## config.mk

```make
export PLATFORM = asap7
export DESIGN_NAME = top_line_owner_arb
export DESIGN_NICKNAME = d
export VERILOG_FILES = /design/src/rtl/top_line_owner_arb.sv
export SDC_FILE = /design/constraint.sdc
export NUM_CORES = 1
export LEC_CHECK = 0
export BUFFER_PORTS_ARGS = -buffer_cell BUFx2_ASAP7_75t_R
export CORE_MARGIN = 1
export CORE_UTILIZATION = 40
export CORNER = WC
export CTS_BUF_LIST = BUFx16f_ASAP7_75t_R
export DETAILED_ROUTE_END_ITERATION = 10
export GPL_TIMING_DRIVEN = 0
export PLACE_DENSITY = 0.68
export SYNTH_ARGS = -nofsm -noshare
export SYNTH_HDL_FRONTEND = slang
export SYNTH_SLANG_ARGS = --single-unit
export TNS_END_PERCENT = 5
```

## constraint.sdc

```tcl
# times in ps, capacitances in fF
create_clock -name clk -period 555 [get_ports clk]
set_clock_uncertainty 5 [all_clocks]
set_input_delay 111 -clock clk [delete_from_list [all_inputs] [get_ports clk]]
set_output_delay 111 -clock clk [all_outputs]
set_load 2 [all_outputs]
```

## src/rtl/top_line_owner_arb.sv

```systemverilog
// top_line_owner_arb
//   Round-robin owner arbiter for one shared pad line driven by four macros.
//   A guard period with drivers disabled separates every hand-over.
//   The mux select changes only while every driver is off.
//
// Parameters
//   GUARD_CYC : dead cycles (oe_gate low) before and after each ownership
//   MAX_HOLD  : OWN cycles before a contended owner is preempted
//
// Ports
//   clk           : clock; all state updates on the rising edge
//   rst_n         : asynchronous active-low reset
//   enable        : arbitration enable; low drains the owner and blocks grants
//   req[3:0]      : level request per macro
//   configuration : pad-line mux select (0..3, bits [3:2] always 0)
//   grant[3:0]    : one-hot grant to the current owner, zero when none
//   oe_gate       : high only while pad-line drivers may be enabled
//   busy          : high whenever the arbiter is not IDLE
module top_line_owner_arb #(
   parameter int GUARD_CYC = 2,
   parameter int MAX_HOLD  = 64
) (
   input  logic       clk,
   input  logic       rst_n,
   input  logic       enable,
   input  logic [3:0] req,
   output logic [3:0] configuration,
   output logic [3:0] grant,
   output logic       oe_gate,
   output logic       busy
);

   typedef enum logic [1:0] {IDLE, GUARD, OWN, DRAIN} state_t;

   localparam logic [3:0] GUARD_LOAD = 4'(GUARD_CYC - 1);
   localparam logic [7:0] HOLD_LAST  = 8'(MAX_HOLD - 1);

   state_t     state;
   logic [1:0] sel;
   logic [1:0] last_owner;
   logic [3:0] guard_cnt;
   logic [7:0] hold_cnt;
   logic [3:0] grant_r;
   logic       oe_r;
   logic       busy_r;

   logic [1:0] winner;
   logic [1:0] idx;
   logic [3:0] sel_onehot;
   logic       owner_req;
   logic       other_req;
   logic       preempt;

   // Round-robin pick: walk offsets 4..1 so the smallest offset from
   // last_owner (highest priority) is written last and wins.  Offset 4
   // wraps to last_owner itself, the lowest priority.
   always_comb begin
      winner = last_owner;
      idx    = last_owner;
      for (int i = 4; i >= 1; i--) begin
         idx = last_owner + 2'(i);
         if (req[idx]) begin
            winner = idx;
         end
      end
   end

   assign sel_onehot = 4'b0001 << sel;
   assign owner_req  = req[sel];
   assign other_req  = |(req & ~sel_onehot);
   assign preempt    = (hold_cnt == HOLD_LAST) && other_req;

   always_ff @(posedge clk or negedge rst_n) begin
      if (!rst_n) begin
         state      <= IDLE;
         sel        <= 2'd0;
         last_owner <= 2'd3;
         guard_cnt  <= 4'd0;
         hold_cnt   <= 8'd0;
         grant_r    <= 4'd0;
         oe_r       <= 1'b0;
         busy_r     <= 1'b0;
      end else begin
         case (state)
            IDLE: begin
               if (enable && (req != 4'd0)) begin
                  sel        <= winner;
                  last_owner <= winner;
                  guard_cnt  <= GUARD_LOAD;
                  state      <= GUARD;
                  busy_r     <= 1'b1;
               end
            end
            GUARD: begin
               // Winner withdrew or arbitration disabled: abandon quietly.
               if (!owner_req || !enable) begin
                  state  <= IDLE;
                  busy_r <= 1'b0;
               end else if (guard_cnt == 4'd0) begin
                  state    <= OWN;
                  grant_r  <= sel_onehot;
                  oe_r     <= 1'b1;
                  hold_cnt <= 8'd0;
               end else begin
                  guard_cnt <= guard_cnt - 4'd1;
               end
            end
            OWN: begin
               if (!owner_req || !enable || preempt) begin
                  state     <= DRAIN;
                  grant_r   <= 4'd0;
                  oe_r      <= 1'b0;
                  guard_cnt <= GUARD_LOAD;
               end else if (hold_cnt != HOLD_LAST) begin
                  hold_cnt <= hold_cnt + 8'd1;
               end
            end
            DRAIN: begin
               // Inputs are ignored; the exit always passes through IDLE.
               if (guard_cnt == 4'd0) begin
                  state  <= IDLE;
                  busy_r <= 1'b0;
               end else begin
                  guard_cnt <= guard_cnt - 4'd1;
               end
            end
            default: begin
               state   <= IDLE;
               grant_r <= 4'd0;
               oe_r    <= 1'b0;
               busy_r  <= 1'b0;
            end
         endcase
      end
   end

   assign configuration = {2'b00, sel};
   assign grant         = grant_r;
   assign oe_gate       = oe_r;
   assign busy          = busy_r;

endmodule

```

Word level (Yosys, flattened, before mapping):

Index checks and enable logic that the tools add are counted.

* add/sub/neg operators: 5
* $mul: 0
* div/mod/pow operators: 0
* order comparisons: 4
* eq/ne operators: 14
* shift-type cells: 1
* muxes and demuxes: 39
* bitwise gates (word level): 2
* reductions and logical operators: 18

Operators with widths (number)
* two-way mux 8 bit: 4
* two-way mux 4 bit: 7
* two-way mux 2 bit: 8
* != test 2 bit (second input constant): 8
* case mux 4 bit (4 select lines): 1
* case mux 8 bit (2 select lines): 1
* < comparator 2 x 3 -> 1 bit (second input constant): 4
* AND reduction 4 bit: 3
* two-way mux 1 bit: 10
* adder 8 x 1 -> 8 bit (second input constant): 1
* binary-select mux 1 bit (select 2 bit): 4
* == test 8 x 6 -> 1 bit (second input constant): 1
* != test 8 x 6 -> 1 bit (second input constant): 1
* case mux 2 bit (4 select lines): 1
* case mux 4 bit (2 select lines): 1
* AND reduction 5 bit: 1
* adder 2 bit (second input constant): 2
* bitwise AND 4 bit: 1
* == test 2 bit (second input constant): 2
* zero test 4 bit: 1
* inverter 4 bit: 1
* nonzero test 4 bit: 1
* OR reduction 4 bit: 1
* left shift 1 x 2 -> 4 bit (first input constant): 1
* 14 further kinds: 17

* register bits after elaboration: 24
* latch bits: 0
* memory bits (writable): 0
* bits in read-only memories: 0
* input port bits: 7
* output and inout bits: 10
* logic and storage cells: 91
* memories kept: 0

Logic depth before layout (Yosys ltp):

Gate-level depths: netlist of the first run.

* depth after elaboration: 8
* depth in mapped cells: 7
* mapped depth without buffers: 6

Worst setup path before layout of the first run:

Ideal clock, no wire load.

* path kind: reg-to-reg
* start: register sel[0]
* end: register hold_cnt[2]
* setup time: 35.5 ps
* arrival time: 429.5 ps
* required time: 514.5 ps
* path slack: 85.0 ps
* stages on the path, launching flop included: 7
* path buffers: 0
* clock period less this slack: 470.0 ps
* cell sequence: DFFASRHQNx1 -> AND2x2 -> AO21x1 -> AOI22x1 -> NOR2x1 -> NOR2x2 -> AO221x2

* cells in the longest elaborated chain, start to end: 8
* elaborated cells on any way between the ends: 13
* classes of those cells: eq/ne (2); shift (1); mux (2); bitwise (2); reduce/logical (6)

Ends and longest elaborated chain
* start: declaration: line 39 `logic [1:0] sel;`
* start signal: assignment: line 87 `sel <= winner;`
* left shift 1 x 2 -> 4 bit: line 68 `assign sel_onehot = 4'b0001 << sel;`
* inverter 4 bit: line 70 `assign other_req = |(req & ~sel_onehot);`
* bitwise AND 4 bit: line 70
* OR reduction 4 bit: line 70
* logical AND 1 bit: line 71 `assign preempt = (hold_cnt == HOLD_LAST) && other_req;`
* logical OR 1 bit: line 109 `if (!owner_req || !enable || preempt) begin`
* != test 2 bit (no source line)
* AND reduction 5 bit (no source line) (*)
* end signal: assignment: line 115 `hold_cnt <= hold_cnt + 8'd1;`
* end: declaration: line 42 `logic [7:0] hold_cnt;`

Mark *: on every way between the ends. The rest lies on a longest branch, timed or not. The select of a mux whose other input is x is not followed.
A chain may end at the register's enable or synchronous reset.

Worst setup path in the final report of the first run:

* start: register sel[0]
* end: register hold_cnt[5]

The elaborated chain is that of the path after synthesis.

==> out/summary.log, run 1 <==
qor: clock_tree.cts_tree done
qor: yosys.ys_types 37
qor: die.initial_utilization 41.3%
qor: die.std_cell_rows 27
qor: drt.number_of_remaining_drc_errors 0
qor: yosys.ys_async_sr_fraction 100%
qor: die.floorplan.die_area 90.1 µm²
qor: clock_tree.cts.repair.resized 0
qor: yosys.synth_seq_area_share 40.5%
qor: timing.report.final.setup_viol 0
qor: clock_tree.ctsHtreeMaxLevel 1
qor: timing.finalHoldWorstSlack 83.0 ps
qor: timing.totalNegativeSetupSlack 0 ps
qor: power.total_power 0.199 mW
qor: drt.routed_wl_m3 175 µm
qor: finish.layout.cells.non_filler 262
qor: power.p_leak 267 nW
qor: power.power_per_cell_area 7370 nW/µm²
qor: finish.syn_to_final_growth 20.5%
qor: drt.m4_wirelength 25 µm
qor: timing.fmax 1970 MHz
qor: drt.routed_wirelength 372 µm
qor: drt.routed-via-count 1576
qor: clock_tree.cts_post_setup_buffers_inserted 0
qor: worst_setup_path.cp-start-kind register
qor: place.portbufs 14
qor: die.die_w 9.49 µm
qor: clock_tree.clk-insertion-delay-late 51 ps
qor: finish.layout.cell_area.non_filler 27.1 µm²
qor: timing.fin_crit_sh 91.4%
qor: clock_tree.cts_made_buffers 3
qor: timing.worst-slew-pin-transition 162 ps
qor: drt.drt_first_iter_violations 36
qor: finish.num-nets-final 217
qor: clock_tree.clock_tree.root_cell BUFx16f
qor: worst_setup_path.critical_path_required 569 ps
qor: worst_setup_path.timing.critical_path.from sel[0]$_DFFE_PN0P_
qor: yosys.ys_dominant_reg_cell DFFASRHQNx1
qor: worst_hold_path.min-delay-path-class input pin to async pin
qor: place.gp_routability_congestion 0.498
qor: place.placement.setup.worst_slack 42.6 ps
qor: timing.unrepaired_setup_endpoints_after_global_routing false
qor: yosys.synth-warning-count 1
qor: timing.final_count_of_hold_timing_violations 0
qor: finish.num_antenna_cells 0
qor: clock_tree.clkSlewWorstSetupHoldPaths 16 ps
qor: global_routing.grt_pass1_vias 1485
qor: die.io_pins 17
qor: yosys.synthesis.area 22.5 µm²
qor: clock_tree.clock_net_sink_count 24
qor: die.core_region_area 54.3 µm²
qor: worst_setup_path.timing.reg2reg.worst_path_depth 6
qor: yosys.post_synth_main_area_contributors DFFASRHQNx1 (41%), INVx1 (5.3%), AND3x1 (5.1%)
qor: outcome.outcome finished clean
qor: worst_setup_path.path_max_fanout 8
qor: global_routing.grt_pass1_wl 639 µm
qor: yosys.synth_top_cell_area_share 40.5%
qor: drt.detail_route.vias_per_cell 6.02
qor: drt.m2Wirelength 157 µm
qor: worst_setup_path.timing_worst_setup_path_type register to register
qor: finish.finish.utilization 49.8%
qor: timing.post-route-worst-setup-slack 47.6 ps
qor: global_routing.track_usage 5.37%
qor: place.post-place-cells 259
qor: global_routing.grt_max_degree 25
qor: worst_setup_path.timing.rr.start sel[0]$_DFFE_PN0P_
qor: place.place.detailed.hpwl 271 µm
qor: worst_setup_path.worst_path_arrival 521 ps
qor: place.placed_area 26.1 µm²
qor: finish.n_fill_cell 282
qor: yosys.synth.ff_latch_count 24
qor: timing.timing.final.max_slew_violations 0
qor: finish.final_layout_size_suffix_gt1_share 29.3%
qor: clock_tree.cts_buffer_depth 2
qor: run.drv.max_cap_violation_count 0
qor: worst_setup_path.end_kind register
qor: global_routing.globalRoute.totalOverflow 0
qor: yosys.synthDominantAreaCellType DFFASRHQNx1
qor: timing.slew_headroom 49.5%
qor: drt.antenna_violating_nets_post_route 0
qor: drt.drt-wirelength-per-cell 1.42 µm
qor: drt.drt_pre_antenna_iters 2
qor: yosys.synthesis.area_per_instance 0.134 µm²
qor: die.fp.dieH 9.49 µm
qor: power.max-vdd-ir-drop 1.94 mV
qor: clock_tree.cts_hold_buf 0
qor: timing.final_period_minus_worst_setup_slack 507 ps
qor: yosys.post_synth_inst_count 167
-- cell usage after synthesis (2+ instances only) --
cell,n
AND2x2,9
AND3x1,13
AND4x1,2
AND5x1,2
AO211x2,2
AO21x1,11
AO221x1,2
AO221x2,2
AO22x1,2
AO32x1,4
AOI22x1,3
BUFx2,4
BUFx3,4
DFFASRHQNx1,24
INVx1,27
INVx2,2
NAND2x1,7
NOR2x1,6
OA211x2,3
OA21x2,7
OAI21x1,6
OR2x2,3
OR3x1,5
OR4x1,3
XOR2x2,2
-- where the power goes --
| group | switching (mW) | internal (mW) | total (mW) |
|---|---|---|---|
| Combinational | 0.0462 | 0.0426 | 0.0890 |
| Clock | 0.0139 | 0.0293 | 0.0432 |
| Sequential | 0.0144 | 0.0527 | 0.0672 |
-- state kept, by name, indices dropped and copies added (netlist names) --
name        count
guard_cnt       4
last_owner      2
hold_cnt        8
grant           4
sel             2
oe_gate         1
busy            1
state           2
-- critical path, stage by stage (launching register included) --
cell and delay [ps]:
DFFASRHQNx1 129, AND2x2 54, AO21x1 37, AOI22x1 66, NOR2x1 83, NOR2x2 46
AO221x2 56
-- final timing paths --
| kind | endpoint | slack, ps |
|---|---|---|
| worst max-delay path | hold_cnt[5]$_DFFE_PN0P_ | 48 |
| worst min-delay path | hold_cnt[4]$_DFFE_PN0P_ | 83 |
| worst max register to register | hold_cnt[5]$_DFFE_PN0P_ | 48 |
| worst min register to register | oe_gate$_DFFE_PN0P_ | 85 |
| max in group asynchronous | last_owner[0]$_DFFE_PN1P_ | 381 |
| min in group clk | oe_gate$_DFFE_PN0P_ | 85 |
-- cell families (layout without fill, tap and decap cells) --
| family | after synthesis | in the layout | synth area share, % |
|---|---|---|---|
| AOI/OAI and AO/OA | 44 | 44 | 23.6 |
| other | 2 | 26 | 0.390 |
| xor gates and xnor gates | 2 | 2 | 1.43 |
| and+or+nand+nor | 57 | 57 | 25.1 |
| buffers and inverters | 38 | 55 | 8.96 |
| DFF | 24 | 24 | 40.5 |
-- final cells by class --
type	count	area [µm²]	area share (%)
timing repair buffer	14	1.02	3.77
inverter	30	1.37	5.06
sequential	24	9.10	33.6
tie	26	1.14	4.20
clock buffer	3	0.962	3.56
tap	54	1.57	5.82
buffer	8	0.642	2.37
multi-input combinational	103	11.3	41.6
-- routing by layer --
metal  part of all wire, %  GRT usage (%)  vias to the layer above
M1                       -              -                      632
M2                      42           12.9                      869
M3                      47           10.1                       61
M4                     6.7           1.19                       14
M5                     3.5           2.02                        0
M6                       0              0                        0
M7                       0              0                        -
-- cell usage in the layout (no fill, tap or decap), drive strengths merged, types with 6 or more instances in the layout --
master and instances:
BUF 25, OA21 7, NAND2 7, TIEHI 24, AND3 13, OAI21 6, INV 30, NOR2 7
AND2 9, DFFASRHQN 24, AO21 11
Power figures use the tool's default switching activity.
==> inputs of run 2 (changes only) <==
--- a/config.mk
+++ b/config.mk
@@ -13,6 +13,7 @@
 export DETAILED_ROUTE_END_ITERATION = 10
 export GPL_TIMING_DRIVEN = 0
 export PLACE_DENSITY = 0.68
+export REMOVE_ABC_BUFFERS = 1
 export SYNTH_ARGS = -nofsm -noshare
 export SYNTH_HDL_FRONTEND = slang
 export SYNTH_SLANG_ARGS = --single-unit
==> constraint.sdc (replaced) <==
# times in ps, capacitances in fF
create_clock -name clk -period 610 [get_ports clk]
set_clock_uncertainty 5 [all_clocks]
set_input_delay 122 -clock clk [delete_from_list [all_inputs] [get_ports clk]]
set_output_delay 122 -clock clk [all_outputs]
set_load 2 [all_outputs]
==> run 2 against run 1 <==
  * Core utilization down 1.1 points
  * Sequential power down 3.1%
  * Register-to-register slack better by 52 ps
  * Worst setup slack better by 52 ps
  * Critical endpoint is now hold_cnt[2]$_DFFE_PN0P_
  * Power fell by 11%
  * Critical path type unchanged
  * Die area did not move
==> out/summary.log, run 2 (synthesis gave the netlist of run 1 again) <==
qor: clock_tree.ctsHtreeMaxLevel 1
qor: drt.routed_wirelength 372 µm
qor: worst_hold_path.min-delay-path-class register to register
qor: drt.detail_route.vias_per_cell 6.21
qor: timing.unrepaired_setup_endpoints_after_global_routing false
qor: finish.register_with_the_most_flip_flops hold_cnt
qor: timing.report.final.setup_viol 0
qor: drt.drt-wirelength-per-cell 1.46 µm
qor: place.place.detailed.hpwl 276 µm
qor: worst_setup_path.critical_path.slowest_cell DFFASRHQNx1
qor: worst_setup_path.critical_path_required 624 ps
qor: worst_setup_path.timing_worst_setup_path_type register to register
qor: timing.timing.final.max_slew_violations 0
qor: worst_setup_path.timing.critical_path.cells AND2x2, AO21x1, AOI22x1, NOR2x1, NOR2x2, AO221x2
qor: timing.fin_crit_sh 83.6%
qor: die.die_w 9.49 µm
qor: finish.num-nets-final 209
qor: timing.finalHoldWorstSlack 84.6 ps
qor: global_routing.grt_max_degree 25
qor: die.floorplan.die_area 90.1 µm²
qor: global_routing.grt_pass1_vias 1500
qor: die.initial_utilization 41.3%
qor: clock_tree.cts_hold_buf 0
qor: timing.final_period_minus_worst_setup_slack 510 ps
qor: timing.final_count_of_hold_timing_violations 0
qor: timing.totalNegativeSetupSlack 0 ps
qor: worst_setup_path.path_max_fanout 8
qor: die.core_region_area 54.3 µm²
qor: power.max-vdd-ir-drop 1.75 mV
qor: finish.largest_reg_flops 8
qor: worst_setup_path.timing.critical_path.from sel[0]$_DFFE_PN0P_
qor: power.total_power 0.178 mW
qor: die.fp.dieH 9.49 µm
qor: worst_setup_path.worst_path_largest_cell_delay 129 ps
qor: die.io_pins 17
qor: finish.num_antenna_cells 0
qor: global_routing.grt_use_m3 10.7%
qor: power.p_leak 249 nW
qor: finish.layout.cells.non_filler 255
qor: worst_setup_path.end_kind register
qor: die.std_cell_rows 27
qor: drt.number_of_remaining_drc_errors 0
qor: clock_tree.clkSlewWorstSetupHoldPaths 16 ps
qor: global_routing.track_usage 5.47%
qor: place.gp_routability_congestion 0.513
qor: worst_setup_path.timing.rr.start sel[0]$_DFFE_PN0P_
qor: drt.drt_first_iter_violations 28
qor: drt.routed-via-count 1583
qor: drt.antenna_violating_nets_post_route 0
qor: finish.top_library_cells_by_usage_in_the_layout_fill_and_taps_aside INVx1 (27), DFFASRHQNx1 (24), TIEHIx1 (24)
qor: place.portbufs 14
qor: clock_tree.cts.repair.resized 0
qor: run.drv.max_cap_violation_count 0
qor: finish.syn_to_final_growth 17.9%
qor: worst_hold_path.min_from oe_gate$_DFFE_PN0P_
qor: finish.final_common_cell INVx1
qor: timing.worst-slew-pin-transition 165 ps
qor: global_routing.grt.m4_usage 1.33%
qor: clock_tree.cts_post_setup_buffers_inserted 0
qor: timing.fmax 1960 MHz
qor: drt.drt_pre_antenna_iters 3
qor: clock_tree.clock_tree.root_cell BUFx16f
qor: global_routing.top_usage_layer M2
qor: place.post-place-cells 251
qor: clock_tree.cts_tree done
qor: global_routing.globalRoute.totalOverflow 0
qor: global_routing.gr-usage-m2 12.4%
qor: clock_tree.clock_net_sink_count 24
qor: clock_tree.cts_made_buffers 3
qor: worst_setup_path.cp-start-kind register
qor: worst_setup_path.worst_path_arrival 524 ps
qor: finish.final_layout_size_suffix_gt1_share 26.9%
qor: clock_tree.clk-insertion-delay-late 51 ps
qor: global_routing.grt_pass1_wl 640 µm
qor: finish.n_fill_cell 323
qor: outcome.outcome finished clean
qor: timing.slew_headroom 48.4%
qor: power.power_per_cell_area 6730 nW/µm²
qor: clock_tree.cts_buffer_depth 2
run 2: cell types whose count changed in the layout (fill, tap and decap cells not counted), sizes merged:
cell and change:
BUF -8, INV +1
run 2: metal layers:
| metal | wire, µm | part of all wire (%) |
|---|---|---|
| M2 | 145 | 39 |
| M3 | 183 | 49 |
| M4 | 29 | 7.8 |
| M5 | 13 | 3.5 |
| M6 | 0 | 0 |
| M7 | 0 | 0 |
run 2: where the power goes:
part | switching, mW | internal (mW) | leakage (nW) | total (mW)
clock network | 0.0131 | 0.0270 | 21.9 | 0.0401
registers | 0.0171 | 0.0480 | 50.6 | 0.0651
logic | 0.0376 | 0.0352 | 176 | 0.0730
run 2: path summary, 6_finish.rpt:
path	cells past startpoint	slack (ps)	to
worst max-delay path	6	100	hold_cnt[2]$_DFFE_PN0P_
worst min-delay path	1	85	oe_gate$_DFFE_PN0P_
max in group asynchronous	1	424	last_owner[0]$_DFFE_PN1P_
worst max register to register	6	100	hold_cnt[2]$_DFFE_PN0P_
worst min register to register	1	85	oe_gate$_DFFE_PN0P_
min in group asynchronous	1	96	hold_cnt[4]$_DFFE_PN0P_
run 2: final cells by class:
class | instances | area (µm²) | area share (%)
Tie cell | 26 | 1.14 | 4.30
Tap cell | 54 | 1.57 | 5.95
Sequential cell | 24 | 9.10 | 34.4
Clock inverter | 1 | 0.0583 | 0.220
Multi-Input combinational cell | 103 | 11.3 | 42.5
Clock buffer | 3 | 0.962 | 3.63
Inverter | 30 | 1.37 | 5.18
Timing Repair Buffer | 14 | 1.02 | 3.85
run 2: metrics by stage:
| step | util (%) | area, µm² | worst slack [ps] |
|---|---|---|---|
| floorplan | - | 22.9 | 140 |
| global placement | 46.9 | 25.5 | 82.4 |
| detailed placement | 46.9 | 25.5 | 80.4 |
| CTS | 48.7 | 26.5 | 95.0 |
| global route | 48.7 | 26.5 | 78.4 |
| finish | 48.7 | 26.5 | 99.9 |
run 2: worst max-delay path, delay by kind of cell, from the launching register on:
family,cells,cell delay (ps)
and+or+nand+nor,3,183
AOI/OAI and AO/OA,3,159
DFF,1,129
